### src/rtl/y_writer.sv
// y_writer: drains MAC row results, converts FloPoCo to IEEE-754
// double and writes them to consecutive 8-byte addresses.
module y_writer #(
  parameter int FIFO_DEPTH  = 32,
  parameter int ADDR_WIDTH  = 48,
  parameter int COUNT_WIDTH = 32
) (
  input  logic                   clk,
  input  logic                   rst,
  input  logic                   start,
  input  logic [ADDR_WIDTH-1:0]  y_base,
  input  logic [COUNT_WIDTH-1:0] row_count,
  input  logic                   push_to_y,
  input  logic [65:0]            v_to_y,
  output logic                   mem_req,
  output logic [ADDR_WIDTH-1:0]  mem_addr,
  output logic [63:0]            mem_data,
  input  logic                   mem_stall,
  output logic                   busy,
  output logic                   done,
  output logic                   overflow,
  output logic                   unexpected
);

  localparam int PW = $clog2(FIFO_DEPTH);
  localparam logic [PW:0] FULL_C = (PW+1)'(FIFO_DEPTH);

  typedef enum logic [1:0] {
    IDLE = 2'd0,
    RUN  = 2'd1,
    DONE = 2'd2
  } state_t;

  state_t                 state_q, state_d;
  logic [ADDR_WIDTH-1:0]  base_q, base_d;
  logic [COUNT_WIDTH-1:0] rows_q, rows_d;
  logic [COUNT_WIDTH-1:0] iss_q, iss_d;
  logic [COUNT_WIDTH-1:0] acc_q, acc_d;
  logic [PW-1:0]          wr_q, wr_d;
  logic [PW-1:0]          rd_q, rd_d;
  logic [PW:0]            cnt_q, cnt_d;
  logic                   req_q, req_d;
  logic [ADDR_WIDTH-1:0]  addr_q, addr_d;
  logic [63:0]            data_q, data_d;
  logic                   ovf_q, ovf_d;
  logic                   unx_q, unx_d;
  logic                   busy_q, busy_d;
  logic                   done_q, done_d;
  logic [63:0]            fifo_q [FIFO_DEPTH];

  logic [63:0] conv;
  logic [PW:0] occ;
  logic        accept;
  logic        load;
  logic        take;
  logic        fifo_we;

  // Exception code picks zero, normal, infinity or quiet-NaN encoding
  always_comb begin
    conv = 64'h7FF8_0000_0000_0000;
    unique case (v_to_y[65:64])
      2'b00:   conv = {v_to_y[63], 63'b0};
      2'b01:   conv = v_to_y[63:0];
      2'b10:   conv = {v_to_y[63], 11'h7FF, 52'b0};
      default: conv = 64'h7FF8_0000_0000_0000;
    endcase
  end

  // Buffer, output register, counters and state sequencing
  always_comb begin
    state_d = state_q;
    base_d  = base_q;
    rows_d  = rows_q;
    iss_d   = iss_q;
    acc_d   = acc_q;
    wr_d    = wr_q;
    rd_d    = rd_q;
    req_d   = req_q;
    addr_d  = addr_q;
    data_d  = data_q;
    ovf_d   = ovf_q;
    unx_d   = unx_q;

    // The output register counts as the head slot of the buffer
    accept  = req_q && !mem_stall;
    load    = (cnt_q != '0) && (!req_q || !mem_stall);
    occ     = cnt_q + (PW+1)'(req_q);
    take    = (state_q == RUN) && push_to_y && (acc_q != rows_q);
    fifo_we = take && ((occ != FULL_C) || accept);

    if (load) begin
      rd_d   = rd_q + PW'(1);
      req_d  = 1'b1;
      addr_d = base_q + (ADDR_WIDTH'(iss_q) << 3);
      data_d = fifo_q[rd_q];
      iss_d  = iss_q + COUNT_WIDTH'(1);
    end else if (accept) begin
      req_d = 1'b0;
    end

    if (take) acc_d = acc_q + COUNT_WIDTH'(1);
    if (fifo_we) wr_d = wr_q + PW'(1);
    cnt_d = cnt_q + (PW+1)'(fifo_we) - (PW+1)'(load);

    if (take && !fifo_we) ovf_d = 1'b1;
    if (push_to_y && !take) unx_d = 1'b1;

    unique case (state_q)
      IDLE, DONE: begin
        if (start) begin
          base_d  = y_base;
          rows_d  = row_count;
          iss_d   = '0;
          acc_d   = '0;
          wr_d    = '0;
          rd_d    = '0;
          cnt_d   = '0;
          req_d   = 1'b0;
          ovf_d   = 1'b0;
          unx_d   = 1'b0;
          state_d = (row_count == '0) ? DONE : RUN;
        end
      end
      RUN: begin
        if ((iss_d == rows_q) && !req_d) state_d = DONE;
      end
      default: state_d = IDLE;
    endcase

    busy_d = (state_d == RUN);
    done_d = (state_d == DONE);
  end

  // Result storage; contents are don't-care once pointers reset
  always_ff @(posedge clk) begin
    if (fifo_we) fifo_q[wr_q] <= conv;
  end

  // Control and output registers, cleared asynchronously
  always_ff @(posedge clk or negedge rst) begin
    if (!rst) begin
      state_q <= IDLE;
      base_q  <= '0;
      rows_q  <= '0;
      iss_q   <= '0;
      acc_q   <= '0;
      wr_q    <= '0;
      rd_q    <= '0;
      cnt_q   <= '0;
      req_q   <= 1'b0;
      addr_q  <= '0;
      data_q  <= '0;
      ovf_q   <= 1'b0;
      unx_q   <= 1'b0;
      busy_q  <= 1'b0;
      done_q  <= 1'b0;
    end else begin
      state_q <= state_d;
      base_q  <= base_d;
      rows_q  <= rows_d;
      iss_q   <= iss_d;
      acc_q   <= acc_d;
      wr_q    <= wr_d;
      rd_q    <= rd_d;
      cnt_q   <= cnt_d;
      req_q   <= req_d;
      addr_q  <= addr_d;
      data_q  <= data_d;
      ovf_q   <= ovf_d;
      unx_q   <= unx_d;
      busy_q  <= busy_d;
      done_q  <= done_d;
    end
  end

  assign mem_req    = req_q;
  assign mem_addr   = addr_q;
  assign mem_data   = data_q;
  assign busy       = busy_q;
  assign done       = done_q;
  assign overflow   = ovf_q;
  assign unexpected = unx_q;

endmodule

### config.mk
export PLATFORM = ihp-sg13g2
export DESIGN_NAME = y_writer
export DESIGN_NICKNAME = d
export VERILOG_FILES = /design/src/rtl/y_writer.sv
export SDC_FILE = /design/constraint.sdc
export NUM_CORES = 2
export LEC_CHECK = 0
export BUFFER_PORTS_ARGS = -buffer_cell sg13g2_buf_2
export CORE_MARGIN = 20
export CORE_UTILIZATION = 45
export DETAILED_ROUTE_END_ITERATION = 7
export PLACE_DENSITY_LB_ADDON = 0.08
export SLEW_MARGIN = 5
export SYNTH_ARGS = -nofsm -noshare
export SYNTH_HDL_FRONTEND = slang
export SYNTH_SLANG_ARGS = --single-unit
### constraint.sdc
create_clock -name clk -period 2.1 [get_ports clk]
set_clock_uncertainty 0.05 [all_clocks]
set_input_delay 0.105 -clock clk [delete_from_list [all_inputs] [get_ports clk]]
set_output_delay 0.105 -clock clk [all_outputs]
set_load 0.03 [all_outputs]
# == Word-level counts from Yosys, hierarchy flattened ==
# Memories as Yosys holds them, arrays and structs flattened. A register that Yosys moved wholly into a read port is not among the register bits.
# Index checks and enable logic that the tools add are counted.
# Widths: inputs -> output; s select.
# totals
reg_bits,215
mem_count,1
ramBits,2048
in_bits,151
# classes
muxes,31
reduce_logical,22
n_eq_ne,9
addsub,8
# mem_list
memory,depth,width,rd,rd_ports_with_merged_regs,write_ports,line_no,text
fifo_q,32,64,1,1,1,49,logic [63:0] fifo_q [FIFO_DEPTH];
# ops
cell,n
$mux 32,6
$pmux 64 s3,1
$add 32x1->32 const B,2
$add 48x35->48,1
$eq 32x32->1,1
$logic_not 32->1,1
$ne 32x32->1,1
$mux 5,6
$add 6x1->6,2
$mux 1,12
$mux 6,2
$add 5x1->5 const B,2
$logic_and 1x1->1,8
$eq 2x1->1 const B,3
$eq 2x2->1 const B,3
$logic_not 1->1,6
$mux 2,3
$ne 6x6->1 const B,1
$reduce_bool 6->1,1
$sub 6x1->6,1
$logic_not 2->1,2
$pmux 2 s2,1
$logic_or 1x1->1,2
$reduce_and 2->1,1
$reduce_or 2->1,1

# == Longest topological paths before layout ==
# logic_depth
depth_word,9
mapped_depth,17

# == Least setup slack after synthesis ==
# No wires, ideal clock.
# synth_path
kind,reg2reg
start,register iss_q[8]
end,"register done_q, in the netlist done"
arrival_time_ns,1.879
required_ns,1.933
synth_period_minus_slack_ns,2.046
path_stages_with_launch,17
setup_slack_ns,0.054
cell_sequence,dfrbpq_1 > buf_8 > and4_1 > buf_8 > nand4_1 > buf_4 > or4_1 > nor3_2 > buf_8 > nand4_1 > buf_4 > and2_2 > nor4_2 > a21o_1 > nand3_1 > nor4_2 > a21o_1
# synth_between
elab_chain_cells,7
# synth_lines
element,line_no,text
"start, declared",37,"logic [COUNT_WIDTH-1:0] iss_q, iss_d;"
"start signal, assigned",161,iss_q <= iss_d;
$add 32x1->32,96,iss_d = iss_q + COUNT_WIDTH'(1);
$mux 32 (*),91,if (load) begin
$eq 32x32->1 (*),125,if ((iss_d == rows_q) && !req_d) state_d = DONE;
$logic_and 1x1->1 (*),125,
$mux 2 (*),125,
$pmux 2 s2 (*),108,unique case (state_q)
$eq 2x2->1 (*),131,done_d = (state_d == DONE);
via done_d,48,"logic done_q, done_d;"
"end signal, assigned",172,done_q <= done_d;
"end, declared",48,
# The timed path passes the listed nets; every way through them passes the cells marked *.
# A chain may end at the register's enable or synchronous reset.

# == Worst setup path after layout ==
# layout_path
start,register cnt_q[2]
end,register cnt_q[4]
# layout_between
elab_chain_cells,8
word_cells_on_any_way,10
# layout_lines
element,line_no,text
"start, declared",41,"logic [PW:0] cnt_q, cnt_d;"
"start signal, assigned",165,cnt_q <= cnt_d;
$add 6x1->6,87,occ = cnt_q + (PW+1)'(req_q);
$ne 6x6->1,89,fifo_we = take && ((occ != FULL_C) || accept);
$logic_or 1x1->1,89,
$logic_and 1x1->1,89,
$add 6x1->6,103,cnt_d = cnt_q + (PW+1)'(fifo_we) - (PW+1)'(load);
$sub 6x1->6 (*),103,
$mux 6,110,if (start) begin
$mux 6 (*),108,
via cnt_d[4],41,
# Marks and branches as above.

==> impl_metrics.ini <==
[cts]
clkLatencyLatePin_ns = 0.48
clkTransAtPathRegs_ns = 0.02
root_buffer = buf_16
clockBufferDepth = 4
cts_num_sinks = 2325
cts_tree = built
htreeDepth = 6
numCtsBuffers = 372

[global_route]
grt_use_total_pct = 11.1
grt_pass1_vias = 81623
grt_pass1_wl_um = 642000
grt-ovfl-total = 0
grt_start_max_net_pins = 17
antenna_found_initial = 3

[outcome]
violations = fanout limit, setup timing
status = finished with violations

[sta]
rsz0062_at_grt = true
fin_tns_setup_ns = -0.376
finalCritPeriodShare_pct = 110
maxSlewHeadroom_pct = 75.9
fanout_violations = 1
worst_slack_ns = -0.214
setup_viol = 4
fmax_mhz = 432
worst_pin_slew_ns = 0.603
maxSlewViolCount = 0
min_period_ns = 2.31
hold_viol = 0

[drt]
route.detailed.wl_per_inst_um = 33.2
ant_nets = 0
viasPerCell = 5.93
finalWirelength_um = 441000
wl_metal3_um = 205000
drc = 0
route.layer.metal2.wl_um = 229000
vias = 78743
wl_metal4_um = 6870
firstDrtPassIters = 5
drt_iter0_drc = 3688

[setup_path]
crit_buf_inv = 20
start_kind = flip-flop
arrival_ns = 2.61
crit_path_max_incr_delay_ns = 0.20
crit_path_frequent_cell = buf_1
cp-end-kind = flip-flop
required_ns = 2.39
critical_path_class = reg2reg
crit_path_max_fanout = 4
critPathTopFamily = buffers and inverters
slowest_stage = dfrbpq_2

[logic_synthesis]
synth_comb_area_leader = multiplexers
avgSynthCellArea_um2 = 20.7
synth_cell_types = 40
synth.most_common_cell = dfrbpq_1
synthFlopType = dfrbpq_1
synthCells = 9555
yosysSeqAreaShare_pct = 57.5
netlist_area_mm2 = 0.198
synth_top_area_cell = dfrbpq_1
synth.area.top_cells = dfrbpq_1, mux4_1, o21ai_1, nand2_1, buf_4
synth_compound_area_share_pct = 10.9
ys_warn_count = 1
ys_seq_elements = 2325
synth_xor_area_share_pct = 1.54
yosys.area_share.simple_pct = 10.6
synth_mux_area_share_pct = 13.0
yosys.area.top_type_share_pct = 57.5
netlist_top_cells_count = dfrbpq_1, nand2_1, o21ai_1

[floorplan]
io_pins = 268
floorplan.initialDensity_pct = 45.4
tapCellCount = 0
die_h_um = 703
coreArea_mm2 = 0.436
num_rows = 174
die_w_um = 703
die-area_mm2 = 0.495

[power_and_ir_drop]
cellLeakagePower_nw = 13500
irDropWorstVdd_v = 0.0467
powerDensity_mw_per_mm2 = 647

[layout]
nFillCells = 22041
finish.instance_area_mm2 = 0.250
area_growth_pct = 26.4
drive_gt1_share_pct = 13.6
finalNetCount = 13398

[worst_hold_path]
hp-class = in2reg

[place]
place.gp.congestion = 0.478
pre_cts_slack_ns = -0.190
placed_area_mm2 = 0.225
hpwl_um = 336000
numPortBuffers = 267

[job]
max_cap_violations = 0
[path summary, 6_finish.rpt]
kind,to,slack [ns],start,cells after the start
worst max-delay path,cnt_q[4]$_DFF_PN0_,-0.21,cnt_q[2]$_DFF_PN0_,25
worst min-delay path,fifo_q[20][59]$_DFFE_PP_,0.14,v_to_y[59],3
worst max register to register,cnt_q[4]$_DFF_PN0_,-0.21,cnt_q[2]$_DFF_PN0_,25
worst min register to register,mem_addr[12]$_DFFE_PN0P_,0.23,mem_addr[12]$_DFFE_PN0P_,2
max in group asynchronous,rd_q[2]$_DFF_PN0_,1.00,rst,6
min in group asynchronous,acc_q[18]$_DFF_PN0_,0.27,rst,2
[timing repair]
action                                  CTS  global route
pin swaps                                25            56
endpoints found under the hold margin  1180             1
setup endpoints to repair               123          1786
hold buffers                            203             1
resized for setup                        20           351
setup buffers                            20            74
[power by group]
part,total [mW],internal (mW),switching [mW]
Sequential,81.6,77.4,4.20
Clock,41.9,27.8,14.1
Combinational,38.5,21.7,16.9
[layout by cell type, fill, tap and decap left out, drive strengths merged]
| cell | count |
|---|---|
| nor3 | 26 |
| inv | 36 |
| dlygate4sd3 | 204 |
| xor2 | 87 |
| a22oi | 16 |
| dfrbpq | 2325 |
| buf | 2601 |
| xnor2 | 123 |
| nand2 | 2326 |
| or4 | 4 |
| or2 | 17 |
| antennanp | 1 |
| and4 | 10 |
| nand4 | 30 |
| and2 | 69 |
| nand3 | 41 |
| nor2b | 39 |
| mux2 | 84 |
| o21ai | 2210 |
| nand2b | 14 |
| nor4 | 27 |
| nor2 | 148 |
| a21o | 14 |
| a21oi | 114 |
| nand3b | 4 |
| or3 | 6 |
| mux4 | 637 |
| tiehi | 2048 |
| a221oi | 6 |
| and3 | 9 |
[layer usage]
metal   up-vias  track usage (%)  part of all wire [%]
Metal4        8           0.0799                   1.6
Metal2    36859             25.9                    52
Metal1    40934                -                     -
Metal3      942             19.1                    46
Metal5        -                0                0.0036
[per-stage QoR]
stage / std cells / total power, mW / hold WS [ns] / util [%]
floorplan: 11602 / 108 / 0.151 / -
global placement: 12577 / 119 / 0.220 / 51.7
detailed placement: 12579 / 120 / 0.225 / 51.7
CTS: 13203 / 162 / 0.00435 / 56.7
global route: 13275 / 168 / 0.00138 / 57.4
finish: 13276 / 162 / 0.140 / 57.4
[flip-flops by register name, summed over array words and instances, names as in the netlist, 6 cells and up]
register / flops
iss_q: 32
fifo_q: 2048
base_q: 48
mem_data: 64
acc_q: 32
rows_q: 32
mem_addr: 48
cnt_q: 6
[final cells by class]
cell class                 count  area, µm²  area share (%)
antenna                        1       5.44         0.00217
clock buffer                 402      18200            7.28
inverter                      36        209          0.0834
multi-input combinational   6061      71700            28.7
sequential                  2325     114000            45.5
tie                         2048      14900            5.94
timing repair buffer        2403      31300            12.5
[kinds of logic after synthesis]
group	Yosys count
XOR/XNOR	210
AND/OR/NAND/NOR	2770
other	1
AO/OA/AOI/OAI	2360
multiplexers	721
buffers and inverters	1168
flip-flops	2325
[worst min-delay path, stage by stage]
cell     delay [ns]
buf_2          0.05
a21oi_1        0.31
o21ai_1        0.13
Note: power is estimated with default switching activity, not from simulation.
